`src/rtl/adc_sar_sequencer.sv`:
```
// ---------------------------------------------------------------------------
// adc_sar_sequencer
//
// Successive-approximation ADC control sequencer. It runs a sampling phase,
// then does one binary-search step per bit, MSB first. Each step lets the
// capacitor-array DAC settle, fires the comparator once and waits for its
// decision. The bit is kept when the comparator reports that the input is
// above the DAC level.
//
// Parameters
//   NBITS          conversion width (DAC word width)
//   SAMPLE_CYCLES  sampling-phase length in clocks (1..15)
//   SETTLE_CYCLES  DAC settling clocks per bit (1..7)
//
// Ports
//   clk            single clock, rising edge
//   rst            synchronous active-high reset
//   start_in       conversion request, looked at only while idle
//   comp_in        comparator decision (1 = keep the bit under trial)
//   comp_valid_in  comparator decision strobe, looked at only while waiting
//   sample_out     sampling switch enable
//   comp_trig_out  one-cycle comparator trigger
//   dac_word_out   trial word to the row/column capacitor decoder
//   result_out     last completed conversion result
//   done_out       one-cycle conversion-complete pulse
//   busy_out       high whenever the sequencer is not idle
//
// Every output comes straight from a flop. The output flops are loaded from
// the *next* state, so each output lines up with the state it belongs to
// and there is no combinational path from an input to an output.
// ---------------------------------------------------------------------------
module adc_sar_sequencer #(
    parameter int NBITS         = 12,
    parameter int SAMPLE_CYCLES = 4,
    parameter int SETTLE_CYCLES = 1
) (
    input  logic             clk,
    input  logic             rst,
    input  logic             start_in,
    input  logic             comp_in,
    input  logic             comp_valid_in,
    output logic             sample_out,
    output logic             comp_trig_out,
    output logic [NBITS-1:0] dac_word_out,
    output logic [NBITS-1:0] result_out,
    output logic             done_out,
    output logic             busy_out
);

    localparam int IW = $clog2(NBITS);

    localparam logic [IW-1:0]    IDX_MSB     = IW'(NBITS - 1);
    localparam logic [IW-1:0]    IDX_ONE     = IW'(1);
    localparam logic [3:0]       SAMPLE_LOAD = 4'(SAMPLE_CYCLES - 1);
    localparam logic [3:0]       SETTLE_LOAD = 4'(SETTLE_CYCLES - 1);
    localparam logic [NBITS-1:0] MSB_ONLY    = {1'b1, {(NBITS-1){1'b0}}};

    typedef enum logic [2:0] {
        S_IDLE   = 3'd0,
        S_SAMPLE = 3'd1,
        S_SETTLE = 3'd2,
        S_TRIG   = 3'd3,
        S_WAIT   = 3'd4,
        S_DONE   = 3'd5
    } state_t;

    state_t           state_q, state_d;
    logic [3:0]       cnt_q, cnt_d;        // remaining clocks in SAMPLE / SETTLE
    logic [IW-1:0]    idx_q, idx_d;        // bit currently under trial
    logic [NBITS-1:0] dac_q, dac_d;
    logic [NBITS-1:0] result_q, result_d;
    logic             sample_q, sample_d;
    logic             trig_q, trig_d;
    logic             done_q, done_d;
    logic             busy_q, busy_d;

    // Trial word after the comparator decision for the current bit has been
    // folded in. Bits below idx_q are zero in dac_q, so the only extra work
    // is to set the next trial bit.
    logic [NBITS-1:0] decided_word;

    // -----------------------------------------------------------------------
    // State and datapath register
    // -----------------------------------------------------------------------
    always_ff @(posedge clk) begin
        if (rst) begin
            state_q  <= S_IDLE;
            cnt_q    <= '0;
            idx_q    <= IDX_MSB;
            dac_q    <= '0;
            result_q <= '0;
            sample_q <= 1'b0;
            trig_q   <= 1'b0;
            done_q   <= 1'b0;
            busy_q   <= 1'b0;
        end else begin
            state_q  <= state_d;
            cnt_q    <= cnt_d;
            idx_q    <= idx_d;
            dac_q    <= dac_d;
            result_q <= result_d;
            sample_q <= sample_d;
            trig_q   <= trig_d;
            done_q   <= done_d;
            busy_q   <= busy_d;
        end
    end

    // -----------------------------------------------------------------------
    // Next-state and datapath logic
    // -----------------------------------------------------------------------
    always_comb begin
        state_d      = state_q;
        cnt_d        = cnt_q;
        idx_d        = idx_q;
        dac_d        = dac_q;
        result_d     = result_q;

        decided_word = dac_q;
        decided_word[idx_q] = comp_in;
        if (idx_q != '0) begin
            decided_word[idx_q - IDX_ONE] = 1'b1;
        end

        case (state_q)
            S_IDLE: begin
                // dac_q keeps the last final word while idle.
                if (start_in) begin
                    state_d = S_SAMPLE;
                    cnt_d   = SAMPLE_LOAD;
                    dac_d   = '0;
                end
            end

            S_SAMPLE: begin
                if (cnt_q == '0) begin
                    state_d = S_SETTLE;
                    cnt_d   = SETTLE_LOAD;
                    idx_d   = IDX_MSB;
                    dac_d   = MSB_ONLY;
                end else begin
                    cnt_d = cnt_q - 4'd1;
                end
            end

            S_SETTLE: begin
                if (cnt_q == '0) begin
                    state_d = S_TRIG;
                end else begin
                    cnt_d = cnt_q - 4'd1;
                end
            end

            S_TRIG: begin
                state_d = S_WAIT;
            end

            S_WAIT: begin
                if (comp_valid_in) begin
                    dac_d = decided_word;
                    if (idx_q != '0) begin
                        idx_d   = idx_q - IDX_ONE;
                        cnt_d   = SETTLE_LOAD;
                        state_d = S_SETTLE;
                    end else begin
                        // Result is captured on the same edge that enters DONE.
                        result_d = decided_word;
                        state_d  = S_DONE;
                    end
                end
            end

            S_DONE: begin
                state_d = S_IDLE;
            end

            default: begin
                state_d = S_IDLE;
            end
        endcase
    end

    // -----------------------------------------------------------------------
    // Output logic: decoded from the next state so that the registered
    // outputs are valid in the same cycle as the state they describe.
    // -----------------------------------------------------------------------
    always_comb begin
        sample_d = (state_d == S_SAMPLE);
        trig_d   = (state_d == S_TRIG);
        done_d   = (state_d == S_DONE);
        busy_d   = (state_d != S_IDLE);
    end

    assign sample_out    = sample_q;
    assign comp_trig_out = trig_q;
    assign dac_word_out  = dac_q;
    assign result_out    = result_q;
    assign done_out      = done_q;
    assign busy_out      = busy_q;

endmodule

```
`config.mk`:
```
export PLATFORM = asap7
export DESIGN_NAME = adc_sar_sequencer
export DESIGN_NICKNAME = d
export VERILOG_FILES = /design/src/rtl/adc_sar_sequencer.sv
export SDC_FILE = /design/constraint.sdc
export NUM_CORES = 1
export LEC_CHECK = 0
export BUFFER_PORTS_ARGS = -buffer_cell BUFx2_ASAP7_75t_R
export CORE_AREA = 1 1 10 10.2
export CORNER = TC
export CTS_CLUSTER_SIZE = 12
export DETAILED_ROUTE_END_ITERATION = 6
export DIE_AREA = 0 0 11 11.2
export PLACE_DENSITY = 0.57
export SYNTH_ARGS = -nofsm -noshare
export SYNTH_HDL_FRONTEND = slang
export SYNTH_SLANG_ARGS = --single-unit
```
`constraint.sdc`:
```
# times in ps, capacitances in fF
create_clock -name clk -period 450 [get_ports clk]
set_clock_uncertainty 20 [all_clocks]
set_input_delay 67.5 -clock clk [delete_from_list [all_inputs] [get_ports clk]]
set_output_delay 67.5 -clock clk [all_outputs]
set_load 0.5 [all_outputs]
```
==> metrics.csv, run 1 <==
metric,value,unit
drcViolationCount,0,
die-area,123,sq um
grt_pass1_wl,955,microns
yosysUniqueCellTypes,26,
crit_type,reg -> reg,
dp_hpwl,423,microns
async_flop_share,0,
power_switching_share,0.343,
root_buffer,BUFx2,
p_seq_frac,0.467,
syn_area,31.0,sq um
post_route_cells_drive_above_1_share,0.353,
fp.dieW,11,microns
outcome,"complete, no violations",
setup_violations,0,
max_freq,2820,MHz
whs,15.2,ps
die_h,11.2,microns
leakage,33.5,nW
io_buffers,32,
p_switching,0.0949,mW
min_path_cells,2,
drt_iter0_markers,64,
area_growth,11.5,%
combPwrFrac,0.320,
regArea,11.4,sq um
clockPowerShare,0.212,
p_per_area,8000,nW/um^2
clk_latency,54,ps
grt_pass1_vias,2111,
syn_area_per_cell,0.118,sq um
period_share,0.787,
clk_path_buf_depth,2,
yosysWarnings,1,
dr_total_vias,2331,
cts_made_buffers,5,
worst-slew-pin-transition,198,ps
htreeDepth,2,
worst_ep_arrival_time,377,ps
final_nets,291,
slew_headroom,0.382,
maxCapViolations,0,
drt_first_pass_iters,4,
track_usage,0.0598,
fp.coreArea,79.9,sq um
tns,0,ps
row_count,33,
rsz0062_at_grt,false,
start_util,0.388,
ant_nets,0,
r2r_slack,96,ps
crit_path_start_kind,flop,
ys_ff_latch,39,
syn_inst,263,
ff2ff_path_depth,5,
crit_fanout,18,
cts_sinks,39,
grt.overflow.total,0,
cp.required,472,ps
routed_wl,603,microns
postCtsSetupRepairBufs,0,
crit_chain,AND4x2 > AND4x1 > AO21x1 > OA21x2 > OR3x1,
peakVddDrop,2.10,mV
grt_max_degree,32,
ctsHoldBuffers,0,
synth.yosys.seq_area_share,0.367,
finalHoldViolations,0,
viasPerCell,6.62,
final_max_slew_viol_count,0,
multi_input_area,16.0,sq um
gp_congestion,0.516,
cts_tree,done,
syn-num-nets,268,
fillers,452,
critPathMaxStageDelay,102,ps
synth_ff_type,DFFHQNx1,
critPathCaptureType,flop,
n_antenna_cell,0,
min_path_type,in -> reg,
ioPinCount,33,
wl_per_cell,1.71,microns
clk_pin_slew,37,ps
period_minus_slack,354,ps
p_int,0.182,mW
slowest_stage,DFFHQNx1,
cts_resized,0,
[final timing paths]
| path | startpoint | end |
|---|---|---|
| hold / removal | rst | idx_q[2] |
| setup / recovery | idx_q[0] | busy_out |
| setup reg to reg | idx_q[0] | busy_out |
| hold reg to reg | result_out[0] | result_out[0] |
[synthesized netlist by cell type, drive strengths merged, types with 8 or more instances]
| library cell | n | area (sq um) |
|---|---|---|
| AND2 | 12 | 1.05 |
| AND3 | 15 | 1.31 |
| AO21 | 13 | 1.14 |
| BUF | 19 | 1.65 |
| DFFHQN | 39 | 11.4 |
| INV | 46 | 2.01 |
| NAND2 | 16 | 1.40 |
| NOR2 | 11 | 0.962 |
| OA21 | 20 | 2.04 |
| OA211 | 18 | 2.10 |
| OR2 | 8 | 0.700 |
| OR3 | 11 | 0.962 |
[per-stage QoR]
stage	std cells	worst slack (ps)	utilization	total power [mW]	area (sq um)
floorplan	263	172	-	0.212	31.0
global placement	345	105	0.424	0.223	33.9
detailed placement	345	100	0.424	0.223	33.9
CTS	352	96.3	0.433	0.277	34.6
global route	352	84.9	0.433	0.286	34.6
finish	352	95.8	0.433	0.277	34.6
[cell families (layout without fill, tap and decap cells)]
family / count (synthesis) / count (layout) / share of synthesized area
DFF: 39 / 39 / 0.367
and+or+nand+nor: 87 / 87 / 0.255
AOI/OAI and AO/OA: 72 / 72 / 0.260
buffers and inverters: 65 / 88 / 0.118
[per-layer routing]
layer,global-route usage,wire length [microns],up-vias
M4,0.0231,48,23
M5,0.0172,17,0
M7,0,0,-
M1,-,-,936
M6,0,0,0
M3,0.116,280,114
M2,0.135,257,1258
[power groups by stage]
stage                     combinational (mW)  clock [mW]  sequential [mW]
after global routing                  0.0935      0.0625            0.130
after CTS                             0.0888      0.0591            0.129
final                                 0.0886      0.0587            0.129
after detailed placement              0.0887           0            0.134
after floorplan                       0.0801           0            0.132
after global placement                0.0886           0            0.134
[cell usage in the layout (no fill, tap or decap)]
| master | count |
|---|---|
| AOI21x1 | 2 |
| AND3x1 | 15 |
| INVx1 | 46 |
| NOR2x1 | 11 |
| OR3x1 | 11 |
| AND2x2 | 12 |
| BUFx4f | 1 |
| AO32x1 | 4 |
| AND4x2 | 1 |
| OA21x2 | 20 |
| AOI22x1 | 1 |
| OAI21x1 | 4 |
| AO22x1 | 3 |
| BUFx10 | 1 |
| NAND2x1 | 16 |
| OR2x2 | 8 |
| AO21x1 | 13 |
| BUFx3 | 3 |
| OAI22x1 | 5 |
| OR4x1 | 4 |
| AOI211x1 | 2 |
| OR5x1 | 5 |
| AND4x1 | 4 |
| BUFx2 | 37 |
| DFFHQNx1 | 39 |
| OA211x2 | 18 |
[state kept, by name, indices dropped and copies added, names as in the netlist]
name,flops
cnt_q,4
dac_word_out,12
busy_out,1
sample_out,1
idx_q,4
state_q,3
result_out,12
done_out,1
comp_trig_out,1
[layout make-up]
type / instances / area share
Timing Repair Buffer: 35 / 0.0751
Inverter: 46 / 0.0582
Sequential cell: 39 / 0.329
Clock buffer: 7 / 0.0198
Tap cell: 66 / 0.0557
Multi-Input combinational cell: 159 / 0.462
[critical path: cells and delay by family (launching register included)]
family           cells  cell delay (ps)
AND/OR/NAND/NOR      3              162
flip-flops           1              102
AO/OA/AOI/OAI        2               57
Power figures use the tool's default switching activity.
==> inputs of run 2 (changes only) <==
PLACE_DENSITY = 0.59   (was 0.57)
clock period = 310 ps   (was 450 ps; I/O delays follow)
==> metrics.csv, run 2 (synthesis gave the netlist of run 1 again) <==
metric,value,unit,change
outcome,"complete, no violations",,
clk_path_buf_depth,2,,unchanged
clk_latency,54,ps,about the same
cts_tree,done,,
multi_input_area,16.0,sq um,unchanged
clk_pin_slew,37,ps,about the same
die_h,11.2,microns,unchanged
crit_path_start_kind,flop,,
period_minus_slack,287,ps,-67.3 ps
ff2ff_path_depth,5,,unchanged
final_nets,302,,+3.8%
regArea,11.4,sq um,unchanged
worstHoldStart,rst,,
worst-slew-pin-transition,80.1,ps,-118 ps
io_buffers,32,,unchanged
p_per_area,11600,nW/um^2,+45%
wl_per_cell,1.67,microns,-2.5%
reg2reg_to,dac_word_out[0],,
max_freq,3490,MHz,+23%
viasPerCell,6.48,,-2.2%
fp.coreArea,79.9,sq um,unchanged
wl_m2,267,microns,+3.9%
cts_made_buffers,5,,unchanged
min_path_type,in -> reg,,
grt_pass1_wl,982,microns,+2.8%
fillers,443,,-2.0%
critPathCaptureType,flop,,
worst_ep_arrival_time,308,ps,-69 ps
m3_length,280,microns,unchanged
crit_path_end,dac_word_out[0],,
leakage,35.3,nW,+5.2%
final_cell_mix,"INVx1, DFFHQNx1, BUFx2",,
grt.overflow.total,0,,unchanged
final_max_slew_viol_count,0,,unchanged
row_count,33,,unchanged
die-area,123,sq um,unchanged
htreeDepth,2,,unchanged
layout_commonest_cell,INVx1,,
grt_max_degree,25,,-22%
ioPinCount,33,,unchanged
drt_first_pass_iters,4,,unchanged
finalHoldViolations,0,,unchanged
period_share,0.925,,+0.138
gp_congestion,0.525,,+1.6%
wl_m4,40,microns,-17%
cts_sinks,39,,unchanged
reg2reg_from,state_q[0],,
rsz0062_at_grt,false,,
peakVddDrop,2.90,mV,+38%
post_route_cells_drive_above_1_share,0.377,,+0.0240
n_antenna_cell,0,,unchanged
cp.required,331,ps,-141 ps
grt_pass1_vias,2205,,+4.5%
area_growth,14.5,%,
crit_type,reg -> reg,,
dp_hpwl,437,microns,+3.2%
fp.dieW,11,microns,unchanged
start_util,0.388,,unchanged
slew_headroom,0.750,,+0.368
dr_total_vias,2351,,+0.86%
routed_wl,606,microns,+0.50%
finalNonFillerCells,363,,+3.1%
tns,0,ps,unchanged
crit_path_start,state_q[0],,
drt_iter0_markers,39,,-39%
ant_nets,0,,unchanged
track_usage,0.0611,,+0.00124
crit_fanout,12,,-6
maxCapViolations,0,,unchanged
placed_cells,355,,+2.9%
root_buffer,BUFx2,,
r2r_slack,23,ps,-73 ps
drcViolationCount,0,,unchanged
setup_violations,0,,unchanged
[run 2: changes by cell type in the layout (fill, tap and decap cells not counted)]
| cell | delta |
|---|---|
| BUFx2 | +1 |
| BUFx3 | +10 |
[run 2: power breakdown]
group	switching (mW)	total, mW	internal [mW]
sequential	0.0101	0.182	0.171
clock	0.0491	0.0849	0.0358
combinational	0.0802	0.146	0.0654
total	0.139	0.412	0.273
[run 2: per-layer routing]
layer / track usage / up-vias / share of wire
M4: 0.0205 / 19 / 0.066
M1: - / 958 / -
M3: 0.119 / 94 / 0.46
M2: 0.140 / 1280 / 0.44
M6: 0 / 0 / 0
M7: 0 / - / 0
M5: 0.0179 / 0 / 0.030
[run 2: layout make-up]
type / count / share of cell area
repair buffers: 46 / 0.0998
multi-input cells: 159 / 0.450
clock buffers: 7 / 0.0193
well taps: 66 / 0.0542
flip-flops and latches: 39 / 0.320
inverters: 46 / 0.0567
[run 2: timing repair]
item,4_1_cts,5_1_grt
hold buffers,1,0
setup buffers,0,0
resized for setup,0,0
setup endpoints to repair,0,0
hold endpoints to repair,3,0
[run 2: worst min path at each step]
| stage | to | cells after the start |
|---|---|---|
| after floorplan | result_out[0] | 1 |
| after global placement | result_out[0] | 1 |
| after detailed placement | result_out[0] | 1 |
| after CTS | idx_q[2] | 3 |
| after global routing | idx_q[2] | 3 |
| final | idx_q[2] | 3 |
[run 2: per-stage QoR]
step           cell area, sq um   util  power, mW  hold WS (ps)  worst slack (ps)
2_1_floorplan              31.0      -      0.308          36.6              31.8
3_3_place_gp               34.7  0.435      0.334          39.9              26.8
3_5_place_dp               34.7  0.435      0.334          38.9              28.2
4_1_cts                    35.5  0.445      0.414          10.9              24.6
5_1_grt                    35.5  0.445      0.425          10.6              13.7
6_report                   35.5  0.445      0.412          12.7              23.1
[run 2: worst max-delay path, stage by stage (launching register included)]
cell and delay (ps):
DFFHQNx1 82, INVx1 29, AND2x2 32, OA211x2 60, OA21x2 39, NOR2x1 10
